**config.mk**
```make
export PLATFORM = asap7
export DESIGN_NAME = board_serializer_flat
export DESIGN_NICKNAME = d
export VERILOG_FILES = /design/src/rtl/board_serializer_if.sv /design/src/rtl/board_serializer.sv /design/src/flat_wrapper.sv
export SDC_FILE = /design/constraint.sdc
export NUM_CORES = 1
export LEC_CHECK = 0
export BUFFER_PORTS_ARGS = -buffer_cell BUFx2_ASAP7_75t_R
export CAP_MARGIN = 10
export CELL_PAD_IN_SITES_DETAIL_PLACEMENT = 0
export CELL_PAD_IN_SITES_GLOBAL_PLACEMENT = 1
export CORE_MARGIN = 0.75
export CORE_UTILIZATION = 48
export CORNER = TC
export CTS_BUF_LIST = BUFx16f_ASAP7_75t_R
export CTS_CLUSTER_DIAMETER = 15
export DETAILED_ROUTE_END_ITERATION = 16
export HOLD_SLACK_MARGIN = 15.0
export PLACE_DENSITY_LB_ADDON = 0.25
export SLEW_MARGIN = 20
export SYNTH_ARGS = -nofsm -noshare
export SYNTH_HDL_FRONTEND = slang
export SYNTH_SLANG_ARGS = --single-unit
export TNS_END_PERCENT = 1
```
**constraint.sdc**
```tcl
# times in ps, capacitances in fF
create_clock -name clk -period 1100 [get_ports clk]
set_input_delay 165 -clock clk [delete_from_list [all_inputs] [get_ports clk]]
set_output_delay 165 -clock clk [all_outputs]
set_load 0.5 [all_outputs]
```
**src/rtl/board_serializer_if.sv**
```systemverilog
`default_nettype none
// ============================================================================
// board_serializer_if : solver / uart_tx handshake bundle for board_serializer
// Rev 1.0
// ============================================================================
interface board_serializer_if #(
  parameter int N_MAX = 11,
  parameter int M_MAX = 11
);
  logic                     start;
  logic [M_MAX*N_MAX-1:0]   board;
  logic [3:0]               n;
  logic [3:0]               m;
  logic                     tx_done;
  logic                     axiov;
  logic [7:0]               axiod;
  logic                     busy;
  logic                     done;

  modport master (
    output start, board, n, m, tx_done,
    input  axiov, axiod, busy, done
  );

  modport slave (
    input  start, board, n, m, tx_done,
    output axiov, axiod, busy, done
  );
endinterface
`default_nettype wire

```
**src/rtl/board_serializer.sv**
```systemverilog
`default_nettype none
// ============================================================================
// board_serializer : latches a solved board and streams header + packed rows
// Rev 1.0
// ============================================================================
module board_serializer #(
  parameter int N_MAX = 11,
  parameter int M_MAX = 11
) (
  input  logic               clk,
  input  logic               rst,
  board_serializer_if.slave  bus
);
  localparam int CELLS     = M_MAX * N_MAX;
  localparam int ROW_BYTES = (N_MAX + 7) / 8;
  localparam int BW        = (ROW_BYTES > 1) ? $clog2(ROW_BYTES) : 1;
  localparam int IW        = (CELLS > 1) ? $clog2(CELLS) : 1;

  typedef enum logic [1:0] {
    IDLE   = 2'd0,
    SEND   = 2'd1,
    WAIT   = 2'd2,
    FINISH = 2'd3
  } state_e;

  state_e           state_q, state_d;
  logic [3:0]       row_q, row_d;
  logic [BW-1:0]    byte_q, byte_d;
  logic             hdr_q, hdr_d;
  logic [CELLS-1:0] board_q, board_d;
  logic [3:0]       n_q, n_d;
  logic [3:0]       m_q, m_d;

  logic [7:0]       cur_byte;
  logic             last_byte;
  int               col;
  int               idx;

  always_ff @(posedge clk or negedge rst) begin
    if (!rst) begin
      state_q <= IDLE;
      row_q   <= '0;
      byte_q  <= '0;
      hdr_q   <= 1'b0;
      board_q <= '0;
      n_q     <= '0;
      m_q     <= '0;
    end else begin
      state_q <= state_d;
      row_q   <= row_d;
      byte_q  <= byte_d;
      hdr_q   <= hdr_d;
      board_q <= board_d;
      n_q     <= n_d;
      m_q     <= m_d;
    end
  end

  // Byte under the pointer; columns at or beyond n_q read as 0.
  always_comb begin
    cur_byte = 8'h00;
    col      = 0;
    idx      = 0;
    if (hdr_q) begin
      cur_byte = {n_q, m_q};
    end else begin
      for (int j = 0; j < 8; j++) begin
        col = 8 * int'(byte_q) + j;
        idx = int'(row_q) * N_MAX + col;
        if (col < int'(n_q) && idx < CELLS) begin
          cur_byte[j] = board_q[IW'(idx)];
        end
      end
    end
  end

  assign last_byte = hdr_q ? (m_q == 4'd0)
                           : ((row_q == m_q - 4'd1) && (byte_q == BW'(ROW_BYTES - 1)));

  always_comb begin
    state_d = state_q;
    row_d   = row_q;
    byte_d  = byte_q;
    hdr_d   = hdr_q;
    board_d = board_q;
    n_d     = n_q;
    m_d     = m_q;
    case (state_q)
      IDLE: begin
        if (bus.start) begin
          state_d = SEND;
          hdr_d   = 1'b1;
          row_d   = '0;
          byte_d  = '0;
          board_d = bus.board;
          n_d     = (int'(bus.n) > N_MAX) ? 4'(N_MAX) : bus.n;
          m_d     = (int'(bus.m) > M_MAX) ? 4'(M_MAX) : bus.m;
        end
      end
      SEND: state_d = WAIT;
      WAIT: begin
        if (bus.tx_done) begin
          if (last_byte) begin
            state_d = FINISH;
          end else begin
            state_d = SEND;
            if (hdr_q) begin
              hdr_d = 1'b0;
            end else if (byte_q == BW'(ROW_BYTES - 1)) begin
              byte_d = '0;
              row_d  = row_q + 4'd1;
            end else begin
              byte_d = byte_q + BW'(1);
            end
          end
        end
      end
      FINISH: state_d = IDLE;
      default: state_d = IDLE;
    endcase
  end

  assign bus.axiov = (state_q == SEND);
  assign bus.axiod = (state_q == SEND || state_q == WAIT) ? cur_byte : 8'h00;
  assign bus.busy  = (state_q != IDLE);
  assign bus.done  = (state_q == FINISH);
endmodule
`default_nettype wire
```
**src/flat_wrapper.sv**
```systemverilog
// flat-port wrapper written by rule: the top's interface ports become plain ports
module board_serializer_flat 
#(
  parameter int N_MAX = 11,
  parameter int M_MAX = 11
)
  (clk, rst, bus_start, bus_board, bus_n, bus_m, bus_tx_done, bus_axiov, bus_axiod, bus_busy, bus_done);
  board_serializer_if #(.N_MAX(N_MAX), .M_MAX(M_MAX)) bus_i ();
  input  logic clk;
  input  logic rst;
  input wire logic [$bits(bus_i.start)-1:0] bus_start;
  input wire logic [$bits(bus_i.board)-1:0] bus_board;
  input wire logic [$bits(bus_i.n)-1:0] bus_n;
  input wire logic [$bits(bus_i.m)-1:0] bus_m;
  input wire logic [$bits(bus_i.tx_done)-1:0] bus_tx_done;
  output wire logic [$bits(bus_i.axiov)-1:0] bus_axiov;
  output wire logic [$bits(bus_i.axiod)-1:0] bus_axiod;
  output wire logic [$bits(bus_i.busy)-1:0] bus_busy;
  output wire logic [$bits(bus_i.done)-1:0] bus_done;
  assign bus_i.start = bus_start;
  assign bus_i.board = bus_board;
  assign bus_i.n = bus_n;
  assign bus_i.m = bus_m;
  assign bus_i.tx_done = bus_tx_done;
  assign bus_axiov = bus_i.axiov;
  assign bus_axiod = bus_i.axiod;
  assign bus_busy = bus_i.busy;
  assign bus_done = bus_i.done;
  board_serializer #(.N_MAX(N_MAX), .M_MAX(M_MAX)) u_core (.clk(clk), .rst(rst), .bus(bus_i));
endmodule
```
Word-level counts from Yosys, hierarchy flattened
Cells that the tools add are included.
{"block": "op_classes", "reduce_logical": 19, "muxes": 57, "n_mul": 1, "n_addsub": 18, "magnitude_cmp": 26, "n_eq_ne": 9}
{"cell": "32-bit by 8-bit less-than comparator with 1-bit output, second input constant", "n": 8}
{"cell": "32-bit adder", "n": 7}
{"cell": "32-bit by 5-bit less-than comparator with 1-bit output", "n": 7}
{"cell": "7-bit by 9-bit less-than comparator with 1-bit output, second input constant", "n": 8}
{"cell": "1-bit binary-select mux with 7-bit select", "n": 8}
{"cell": "1-bit two-way mux", "n": 33}
{"cell": "32-bit by 5-bit adder with 32-bit output", "n": 1}
{"cell": "4-bit two-way mux", "n": 7}
{"cell": "4-bit by 3-bit adder with 5-bit output, second input constant", "n": 4}
{"cell": "8-bit two-way mux", "n": 2}
{"cell": "4-bit by 2-bit adder with 5-bit output, second input constant", "n": 2}
{"cell": "1-bit logical AND", "n": 9}
{"cell": "4-bit > comparator, second input constant", "n": 2}
{"cell": "4-bit by 4-bit multiplier with 8-bit output, second input constant", "n": 1}
{"cell": "2-bit != test, second input constant", "n": 4}
{"cell": "2-bit one-hot mux with 4 select lines", "n": 1}
{"cell": "4-bit one-hot mux with 2 select lines", "n": 1}
{"cell": "2-bit two-way mux", "n": 3}
{"cell": "6-bit AND reduction", "n": 1}
{"cell": "4-bit by 1-bit adder with 5-bit output, second input constant", "n": 1}
{"cell": "5-bit AND reduction", "n": 1}
{"cell": "4-bit by 1-bit adder with 4-bit output, second input constant", "n": 1}
{"cell": "2-bit equality test, second input constant", "n": 2}
{"cell": "4-bit equality test", "n": 1}
{"cell": "other kinds (12)", "n": 15}
{"block": "totals", "word_cells": 137, "output_inout_bits": 11, "inputBits": 133, "register_bits": 137}

Depth between registers and ports, before layout
Gate-level depths: netlist of the first run.
{"block": "logic_depth", "ltp_word": 8, "mapped_depth": 17, "depth_no_buf": 14}

Least setup slack after synthesis of the first run
OpenSTA, ideal clock, no wires.
{"block": "synth_path", "path_type": "reg-to-output", "start": "reg u_core.row_q[2]", "end": "out bus_axiod[5]", "t_required_ps": 935.0, "arrival_ps": 778.5, "setup_slack_ps": 156.5, "path_stages_with_launch": 16, "n_path_buf": 2, "path_cell_list": "DFFASRHQNx1 > BUFx3 > XNOR2x2 > BUFx2 > XNOR2x2 > FAx1 > FAx1 > OR3x1 > OA211x2 > INVx1 > OA211x2 > OA211x2 > OA211x2 > OR3x1 > OA211x2 > OA21x2"}
{"block": "synth_between", "elab_chain_len": 8, "elab_cells_between_ends": 10, "classes_between": "add/sub: 1; mul: 1; order compare: 1; mux: 6; reduce/logical: 1"}
{"element": "start: declaration", "line_no": "board_serializer.sv:27", "text": "logic [3:0] row_q, row_d;"}
{"element": "start signal: assignment", "line_no": "board_serializer.sv:50", "text": "row_q <= row_d;"}
{"element": "4-bit by 4-bit multiplier with 8-bit output *", "line_no": "board_serializer.sv:69", "text": "idx = int'(row_q) * N_MAX + col;"}
{"element": "32-bit adder *", "line_no": "board_serializer.sv:69"}
{"element": "1-bit binary-select mux with 7-bit select", "line_no": "board_serializer.sv:71", "text": "cur_byte[j] = board_q[IW'(idx)];"}
{"element": "1-bit two-way mux (implied by the code) (2 in series)", "line_no": "board_serializer.sv:71"}
{"element": "1-bit two-way mux *", "line_no": "board_serializer.sv:70", "text": "if (col < int'(n_q) && idx < CELLS) begin"}
{"element": "8-bit two-way mux *", "line_no": "board_serializer.sv:64", "text": "if (hdr_q) begin"}
{"element": "8-bit two-way mux *", "line_no": "board_serializer.sv:124", "text": "assign bus.axiod = (state_q == SEND || state_q == WAIT) ? cur_byte : 8'h00;"}
{"element": "end: declaration", "line_no": "flat_wrapper.sv:17", "text": "output wire logic [$bits(bus_i.axiod)-1:0] bus_axiod;"}
Mark *: on every way between the ends. The rest lies on a longest branch, timed or not. The select of a mux whose other input is x is not followed.

Worst setup path after layout of the first run
{"block": "layout_path", "start": "reg u_core.row_q[0]", "end": "out bus_axiod[4]"}
Same word-level chain as after synthesis.

==> results.md, run 1 <==
- Sequential area share after synthesis: between 20 and 30%
- YS warnings: 1
- Crit end category: primary output
- Type of the most critical hold path: flip-flop to flip-flop
- Slew HR: 20.84%
- Hold_buf cts: 0
- Die H: 21.50 microns
- Wire length per cell: roughly 2.7 microns
- Setup Buffers After CTS: 0
- Detailed-route via count: about 17000
- Routability cong.: about 0.69
- Resized cells post-CTS: 0
- Port buffer count: ~140
- Crit path buf inv count: 3
- Avg Vias per Cell: 8.264
- Initial Util: between 40% and 50%
- Mean post-synth cell area: between 0.1 and 0.15 sq um
- Largest fanout on the critical path: 25
- Htree depth: 4
- Area leader, netlist: DFFASRHQNx1
- First-pass GRT wire length: 7946 microns
- Async set-reset flop share out of synthesis: 100.0%
- WL final: about 5300 microns
- Pre-Repair DR Iteration Count: 4
- Outcome: completed
- Critical path launch point: u_core.row_q[0]
- Share of layout cells above drive strength 1: a little over two fifths
- FMAX: between 900 and 1000 MHz
- Longest Clk Path Bufs: 2
- Tcrit/Tclk final: between 90% and 100%
- Number of buffers created by CTS: 17
- Max Slew Vio Count: 0
- Final-stage net count: 1981
- CTS root buf: BUFx16f
- Slew @ Worst Pin: approximately 250 ps
- Crit path cell chain: XNOR2x2, XNOR2x2, FAx1, BUFx3, FAx1, INVx1, OA211x2, OR3x1, AND3x1, OR3x1, AND4x1, AO31x2, BUFx2
- Initial DRC Count: roughly 550
- Worst EP arrival: 872 ps
- Period minus WS final: roughly 1000 ps
- HPWL Detailed: between 4000 and 5000 microns
- Reg2reg start: u_core.row_q[0]
- Req. time, crit path: between 900 and 1000 ps
- Crit Path Category: flip-flop to primary output
- CP max stage delay: 153 ps
- DR DRC count: 0
- All-layer global routing usage: 13.81%
- Worst Hold Path Cells: 2
- MaxCap Viol Count: 0
- Die ar.: ~460 sq um
- Primary FF master, synth: DFFASRHQNx1
- Rows: 73
- Yosys cell types: 44
- M3 Routed Length: 2493 microns
- Register-to-Register Path Depth: 8
- Slowest CP cell: FAx1
- Largest net degree at the start of global routing: between 100 and 150
- R2R Path End: u_core.row_q[3]
- DRT antenna net count: 0
- Vias in the first global route: between 10000 and 15000
- Worst setup path endpoint: bus_axiod[4]
- M2 WL: approximately 2000 microns
- RSZ-0062 raised after global routing: no
- CTS tree: built
- Count of final hold-check violations: 0
- Post-Syn Instances: around 1700
- Fin Clk Skew: about 7.1 ps
- Clk sinks: 137
- Die width: 21.50 microns
- Post-synthesis register bit count: 137
- Top post-synthesis cells by area: DFFASRHQNx1 27%, OA211x2 15%, AO21x1 10%
- Area delta synth->final: 10.38%
- Setup_tns: 0 ps
- Syn Std Cell Area: about 190 sq um
- Fillers: around 2200
- Core area: 393.8 sq um
- Finish-stage setup viols: 0
- R2R setup slack: 605 ps
- Crit-path leading delay family: adder cells
- Post-synth top area share: between 20% and 30%
- WL M4: 664 microns
- IO Count: roughly 140
- Clock transition at path regs: roughly 13 ps
- CP startpoint kind: flip-flop
- Worst-Skew Late Latency: roughly 63 ps
- N_diodes: 0
- Total gr overflow: 0
- Cell depth of the worst setup path: 13
==> state kept, by name, summed over array words and instances, names as in the netlist <==
signal          flops
u_core.board_q    121
u_core.byte_q       1
u_core.hdr_q        1
u_core.m_q          4
u_core.n_q          4
u_core.row_q        4
u_core.state_q      2
==> worst register-to-register path: cells and delay by family, from the launching register on <==
family                 cells  stage delay (ps)
AND/OR/NAND/NOR            5              188
buffers and inverters      1               97
flip-flops                 1              126
AO/OA/AOI/OAI              2               63
==> cells in the mapped netlist (all sizes together), types with 2 or more instances <==
cell type / instances
AND2: 162
AND3: 35
AND4: 11
AO21: 226
AO221: 3
AO31: 3
AO32: 6
AOI21: 18
AOI211: 5
AOI22: 2
BUF: 132
DFFASRHQN: 137
FA: 6
INV: 160
MAJ: 4
NAND2: 153
NOR2: 14
OA21: 85
OA211: 250
OA22: 2
OAI21: 13
OR2: 42
OR3: 120
OR4: 31
XNOR2: 22
XOR2: 8
==> layout by cell type (no fill, tap or decap), types with 3 or more instances in the layout <==
cell	instances
AND2x2	160
AND3x1	34
AND4x1	11
AO21x1	226
AO221x1	3
AO31x2	3
AO32x1	6
AOI211x1	5
AOI21x1	18
BUFx16f	17
BUFx2	142
BUFx3	10
BUFx6f	6
DFFASRHQNx1	137
FAx1	6
INVx1	159
INVx2	4
INVx4	3
INVx5	5
MAJx2	4
NAND2x1	152
NOR2x1	14
OA211x2	250
OA21x2	85
OAI21x1	13
OR2x2	42
OR3x1	119
OR4x1	30
TIEHIx1	137
XNOR2x2	21
XOR2x2	8
==> kinds of logic after synthesis <==
family                     count (synthesis)  synth area share (%)
AOI/OAI and AO/OA                        618                 34.09
other                                      1               0.02279
xor gates and xnor gates                  30                 2.514
DFF                                      137                 27.06
and+or+nand+nor                          570                 26.47
adders and majority gates                 10                0.9116
buffers and inverters                    292                 8.941
==> cell type report <==
| cell class | count | area (sq um) | share of cell area (%) |
|---|---|---|---|
| tap | 146 | 4.257 | 2.010 |
| inverter | 160 | 7.057 | 3.331 |
| tie | 137 | 5.992 | 2.829 |
| multi-input combinational | 1228 | 122.8 | 57.96 |
| clock buffer | 17 | 5.453 | 2.574 |
| sequential | 137 | 51.93 | 24.51 |
| clock inverter | 15 | 1.283 | 0.6056 |
| timing repair buffer | 161 | 13.08 | 6.173 |
==> worst min path at each step <==
stage,start,end
3_5_place_dp,u_core.board_q[6],u_core.board_q[6]
4_1_cts,u_core.board_q[6],u_core.board_q[6]
5_1_grt,u_core.board_q[6],u_core.board_q[6]
2_1_floorplan,u_core.board_q[11],u_core.board_q[11]
6_report,u_core.board_q[50],u_core.board_q[50]
3_3_place_gp,u_core.board_q[43],u_core.board_q[43]
==> routing by layer <==
metal,part of all wire [%],GRT usage [%],up-vias
M6,0,0,0
M2,38,32.75,9047
M1,-,-,6064
M3,47,26.49,1266
M4,12,5.240,156
M7,0,0,-
M5,2.8,3.405,4
==> per-stage QoR <==
step	std cells	setup WS (ps)	hold WS (ps)	cell area, sq um	util (%)
floorplan	1794	156.5	73.27	197.9	-
global placement	1967	176.1	75.84	204.2	51.86
detailed placement	1967	150.0	76.02	204.2	51.86
CTS	1999	80.56	76.13	211.0	53.57
global route	2001	53.89	78.85	211.8	53.79
finish	2001	62.88	75.52	211.8	53.79
Power of run 1 is not shown: default switching activity piles up to over one toggle a cycle in this logic, so the estimate is an artifact.
==> run 2: changes to the inputs <==
- clock period: 1100 -> 1185 ps (I/O delays scaled with it)
==> run 2 against run 1 <==
The flow now finishes with violations (slew limit). First-iteration DRC count is 3.2% higher. Sequential share of layout area is 0.082 points lower. Cell count about the same. Critical path depth unchanged. Routed wire length is 0.23% lower. Die area stayed put. Flip-flop and latch count is the same. Critical endpoint unchanged. Largest cell class unchanged.
==> results.md, run 2 (synthesis gave the netlist of run 1 again) <==
- Outcome: finished with violations
- Failing checks: slew limit
- Critical path launch point: u_core.row_q[2]
- Max reg flops: 121 (unchanged)
- Pre-Repair DR Iteration Count: 6 (+2)
- Final Instance Area: 212.6 sq um (+0.34%)
- Setup Buffers After CTS: 0 (unchanged)
- Fin Clk Skew: 7.363 ps (+0.2892 ps)
- Finish-stage setup viols: 0 (unchanged)
- First-pass GRT wire length: 7857 microns (-1.1%)
- Htree depth: 4 (unchanged)
- Commonest cells after routing, fill and taps aside: 250 x OA211x2, 226 x AO21x1, 160 x AND2x2, 158 x INVx1, 152 x NAND2x1
- Reg2reg start: u_core.row_q[2]
- Die width: 21.50 microns (unchanged)
- Vias in the first global route: 14450 (-0.92%)
- Slew HR: -3.952% (-25 points)
- WL final: 5309 microns (-0.23%)
- Type of the most critical hold path: flip-flop to flip-flop
- Area delta synth->final: 10.75%
- Grt M4 use: 4.843% (-0.40 points)
- CTS tree: built
- Final-stage net count: 1980 (-0.050%)
- Min-delay src: u_core.board_q[6]
- HPWL Detailed: 4029 microns (+0.56%)
- Req. time, crit path: 1007 ps (+72 ps)
- DRT antenna net count: 0 (unchanged)
- M2 usage: 33.42% (+0.67 points)
- Worst Hold Path Cells: 2 (unchanged)
- Slew @ Worst Pin: 332.6 ps (+79.35 ps)
- IO Count: 144 (unchanged)
- Worst EP arrival: 895 ps (+23 ps)
- Register-to-Register Path Depth: 8 (unchanged)
- Largest fanout on the critical path: 27 (+8.0%)
- Port buffer count: 143 (unchanged)
- Largest net degree at the start of global routing: 140 (-2.8%)
- Most flop-heavy register: u_core.board_q
- Max Slew Vio Count: 23 (+23)
- Avg Vias per Cell: 8.220 (-0.54%)
- DR DRC count: 0 (unchanged)
- Commonest non-fill, non-tap cell in the layout: OA211x2
- Count of final hold-check violations: 0 (unchanged)
- Detailed-route via count: 16440 (-0.59%)
- Initial Util: 48.74% (unchanged)
- Rows: 73 (unchanged)
- Hold_buf cts: 0 (unchanged)
- Crit end category: primary output
- Number of buffers created by CTS: 17 (unchanged)
- M3 global-route usage: 26.07% (-0.42 points)
- Most Crowded Layer GR: M2
- Multi-input logic area: 122.8 sq um (unchanged)
- Total gr overflow: 0 (unchanged)
- Longest Clk Path Bufs: 2 (unchanged)
- Clk sinks: 137 (unchanged)
- Share of layout cells above drive strength 1: 42.02% (about the same)
- Crit Path Category: flip-flop to primary output
- FMAX: between 900 and 1000 MHz
- Wire length per cell: 2.655 microns (-0.18%)
- FF+latch area: 51.93 sq um (unchanged)
- N_diodes: 0 (unchanged)
- All-layer global routing usage: 13.69% (-0.12 points)
- CP startpoint kind: flip-flop
- Core area: 393.8 sq um (unchanged)
- Die ar.: 462.1 sq um (unchanged)
- RSZ-0062 raised after global routing: no
- Period minus WS final: about 1100 ps
- DP Area: 204.1 sq um (about the same)
- Die H: 21.50 microns (unchanged)
- Initial DRC Count: 572 (+3.2%)
- Resized cells post-CTS: 0 (unchanged)
- CTS root buf: BUFx16f
- Routability cong.: 0.6522 (-5.0%)
- Fillers: 2336 (+4.2%)
- Worst-Skew Late Latency: 63 ps (about the same)
- Setup_tns: 0 ps (unchanged)
- Clock transition at path regs: 13 ps (about the same)
- Tcrit/Tclk final: 90.52%
- MaxCap Viol Count: 0 (unchanged)
[run 2: final cells by class]
cell class / instances / share of cell area [%]
Multi-Input combinational cell: 1228 / 57.77
Timing Repair Buffer: 160 / 6.304
Clock inverter: 15 / 0.7888
Sequential cell: 137 / 24.43
Clock buffer: 17 / 2.565
Tie cell: 137 / 2.819
Inverter: 160 / 3.320
Tap cell: 146 / 2.003
[run 2: critical path: stages (launching register included)]
cell and delay [ps]:
DFFASRHQNx1 131, NOR2x1 63, AND2x4 41, OR2x2 44, INVx1 96, FAx1 179, INVx1 63, OA211x2 61
OR3x1 30, AND3x1 18, OR3x1 33, AND4x1 22, AO31x2 21, BUFx2 18
[run 2: path summary, 6_finish.rpt]
check	to	slack (ps)
min in group asynchronous	u_core.board_q[52]	128
setup / recovery	bus_axiod[4]	112
setup reg to reg	u_core.row_q[1]	781
max in group asynchronous	u_core.board_q[69]	897
hold / removal	u_core.board_q[6]	75
hold reg to reg	u_core.board_q[6]	75
[run 2: metal layers]
layer / vias up / wire length (microns)
M1: 6061 / -
M2: 9061 / 2017
M3: 1171 / 2490
M4: 140 / 652
M5: 6 / 137
M6: 0 / 11
M7: - / 0
[run 2: through the flow]
stage / hold slack, ps / setup WS, ps / utilization [%] / instances
global placement: 75.25 / 228.2 / 51.83 / 1965
global route: 78.18 / 92.00 / 53.98 / 2000
finish: 75.39 / 112.4 / 53.98 / 2000
CTS: 76.04 / 137.3 / 53.64 / 1997
floorplan: 73.27 / 228.7 / - / 1794
detailed placement: 75.86 / 210.5 / 51.83 / 1965
Power of run 2 is left out for the same reason.
==> run 3: changes to the inputs <==
- CTS_CLUSTER_SIZE: default -> 25
- REMOVE_ABC_BUFFERS: default -> 1
==> run 3 against run 2 <==
The flow still finishes with violations (slew limit). Setup slack improved by 28 ps. First-iteration DRC count down 0.87%. Flip-flop and latch count stayed put. Die area unchanged. Hold slack gained 0.62 ps. Cell count is 0.15% lower. Clock skew shrank 0.66 ps. Critical path type unchanged. Largest cell class unchanged.
==> results.md, run 3 (synthesis gave the netlist of run 1 again) <==
- Initial DRC Count: 567 (-0.87%)
- Avg Vias per Cell: 8.226 (about the same)
- Vias in the first global route: 14630 (+1.3%)
- Slew HR: -53.04% (-49 points)
- Final Instance Area: 211.2 sq um (-0.65%)
- All-layer global routing usage: 13.51% (-0.18 points)
- Crit end category: primary output
- Resized cells post-CTS: 0 (unchanged)
- Type of the most critical hold path: flip-flop to flip-flop
- Port buffer count: 143 (unchanged)
- Worst Hold Path Cells: 2 (unchanged)
- Largest fanout on the critical path: 90 (+230%)
- RSZ-0062 raised after global routing: no
- Htree depth: 4 (unchanged)
- Fin Clk Skew: 6.702 ps (-0.6606 ps)
- CTS root buf: BUFx16f
- Commonest non-fill, non-tap cell in the layout: OA211x2
- CP startpoint kind: flip-flop
- DRT antenna net count: 0 (unchanged)
- Slowest CP cell: FAx1
- Routability cong.: 0.6366 (-2.4%)
- Outcome: finished with violations
- N_diodes: 0 (unchanged)
- Setup Buffers After CTS: 0 (unchanged)
- Period minus WS final: 1045 ps (-28.06 ps)
- Failing checks: slew limit
- MaxCap Viol Count: 0 (unchanged)
- Slew @ Worst Pin: 489.7 ps (+157.1 ps)
- Detailed-route via count: 16430 (-0.073%)
- Clk sinks: 137 (unchanged)
- Commonest cells after routing, fill and taps aside: 250 x OA211x2, 226 x AO21x1, 160 x AND2x2, 158 x INVx1, 152 x NAND2x1
- DR DRC count: 0 (unchanged)
- Longest Clk Path Bufs: 2 (unchanged)
- Hold_buf cts: 0 (unchanged)
- Register-to-Register Path Depth: 8 (unchanged)
- Die ar.: 462.1 sq um (unchanged)
- Rows: 73 (unchanged)
- Total gr overflow: 0 (unchanged)
- Final-stage net count: 1978 (-0.10%)
- Crit Path Category: flip-flop to primary output
- Largest net degree at the start of global routing: 131 (-6.4%)
- Req. time, crit path: 1007 ps (about the same)
- IO Count: 144 (unchanged)
- Pre-Repair DR Iteration Count: 4 (-2)
- Area delta synth->final: 10.03%
- Worst-Skew Late Latency: 62 ps (-2 ps)
- Wire length per cell: 2.614 microns (-1.5%)
- Crit path cell chain: BUFx6f, OA21x2, OR2x2, INVx1, FAx1, INVx1, OA211x2, OR3x1, AND3x1, OR3x1, AND4x1, AO31x2, BUFx2
- Finish-stage setup viols: 0 (unchanged)
- First-pass GRT wire length: 7791 microns (-0.84%)
- Most flop-heavy register: u_core.board_q
- Worst EP arrival: 867 ps (-28 ps)
- FMAX: 957.3 MHz (+2.7%)
- WL final: 5221 microns (-1.7%)
- HPWL Detailed: 3902 microns (-3.2%)
- Core area: 393.8 sq um (unchanged)
- DP Area: 204.1 sq um (about the same)
- Clock transition at path regs: 12 ps (about the same)
- Initial Util: 48.74% (unchanged)
- Count of final hold-check violations: 0 (unchanged)
- Max reg flops: 121 (unchanged)
- CTS tree: built
- Share of layout cells above drive strength 1: 41.92% (-0.094 points)
- CP max stage delay: 153 ps (-25 ps)
- Max Slew Vio Count: 96 (+320%)
- Tcrit/Tclk final: 88.15% (-2.4 points)
- Final core utilization: 53.62% (-0.35 points)
- Number of buffers created by CTS: 17 (unchanged)
- Die width: 21.50 microns (unchanged)
- Die H: 21.50 microns (unchanged)
## run 3: worst max-delay path, delay by kind of cell, from the launching register on
kind | cells | cell delay, ps
buf+inv | 4 | 185
fa+ha+maj | 1 | 153
flops | 1 | 123
compound gates | 3 | 152
simple gates | 5 | 163
## run 3: final timing paths
path / endpoint / from / slack (ps)
min in group asynchronous: u_core.board_q[52] / rst / 128
worst min-delay path: u_core.board_q[3] / u_core.board_q[3] / 76
worst max-delay path: bus_axiod[4] / u_core.row_q[1] / 140
worst max register to register: u_core.row_q[3] / u_core.row_q[0] / 730
max in group asynchronous: u_core.board_q[110] / rst / 937
worst min register to register: u_core.board_q[3] / u_core.board_q[3] / 76
## run 3: through the flow
step / setup WS [ps] / TNS [ps] / hold slack (ps) / instances
2_1_floorplan: -941.7 / -7757 / 73.27 / 1662
5_1_grt: 126.1 / 0 / 78.47 / 1997
3_3_place_gp: 229.6 / 0 / 75.81 / 1965
4_1_cts: 153.8 / 0 / 75.51 / 1996
6_report: 140.4 / 0 / 76.01 / 1997
3_5_place_dp: 225.7 / 0 / 75.79 / 1965
## run 3: per-layer routing
| layer | global-route usage, % | wire (microns) | up-vias |
|---|---|---|---|
| M5 | 2.782 | 140 | 4 |
| M3 | 28.09 | 2618 | 1082 |
| M4 | 4.251 | 548 | 171 |
| M7 | 0 | 0 | - |
| M2 | 30.74 | 1914 | 9114 |
| M6 | 0 | 0 | 0 |
| M1 | - | - | 6056 |
## run 3: final cells by class
cell class	count	area, sq um
fillers	2337	182.6
multi-input cells	1228	122.8
flip-flops and latches	137	51.93
repair buffers	158	12.47
inverters	160	7.057
tie cells	137	5.992
clock buffers	17	5.453
well taps	146	4.257
clock inverters	14	1.225
Power of run 3 is left out for the same reason.
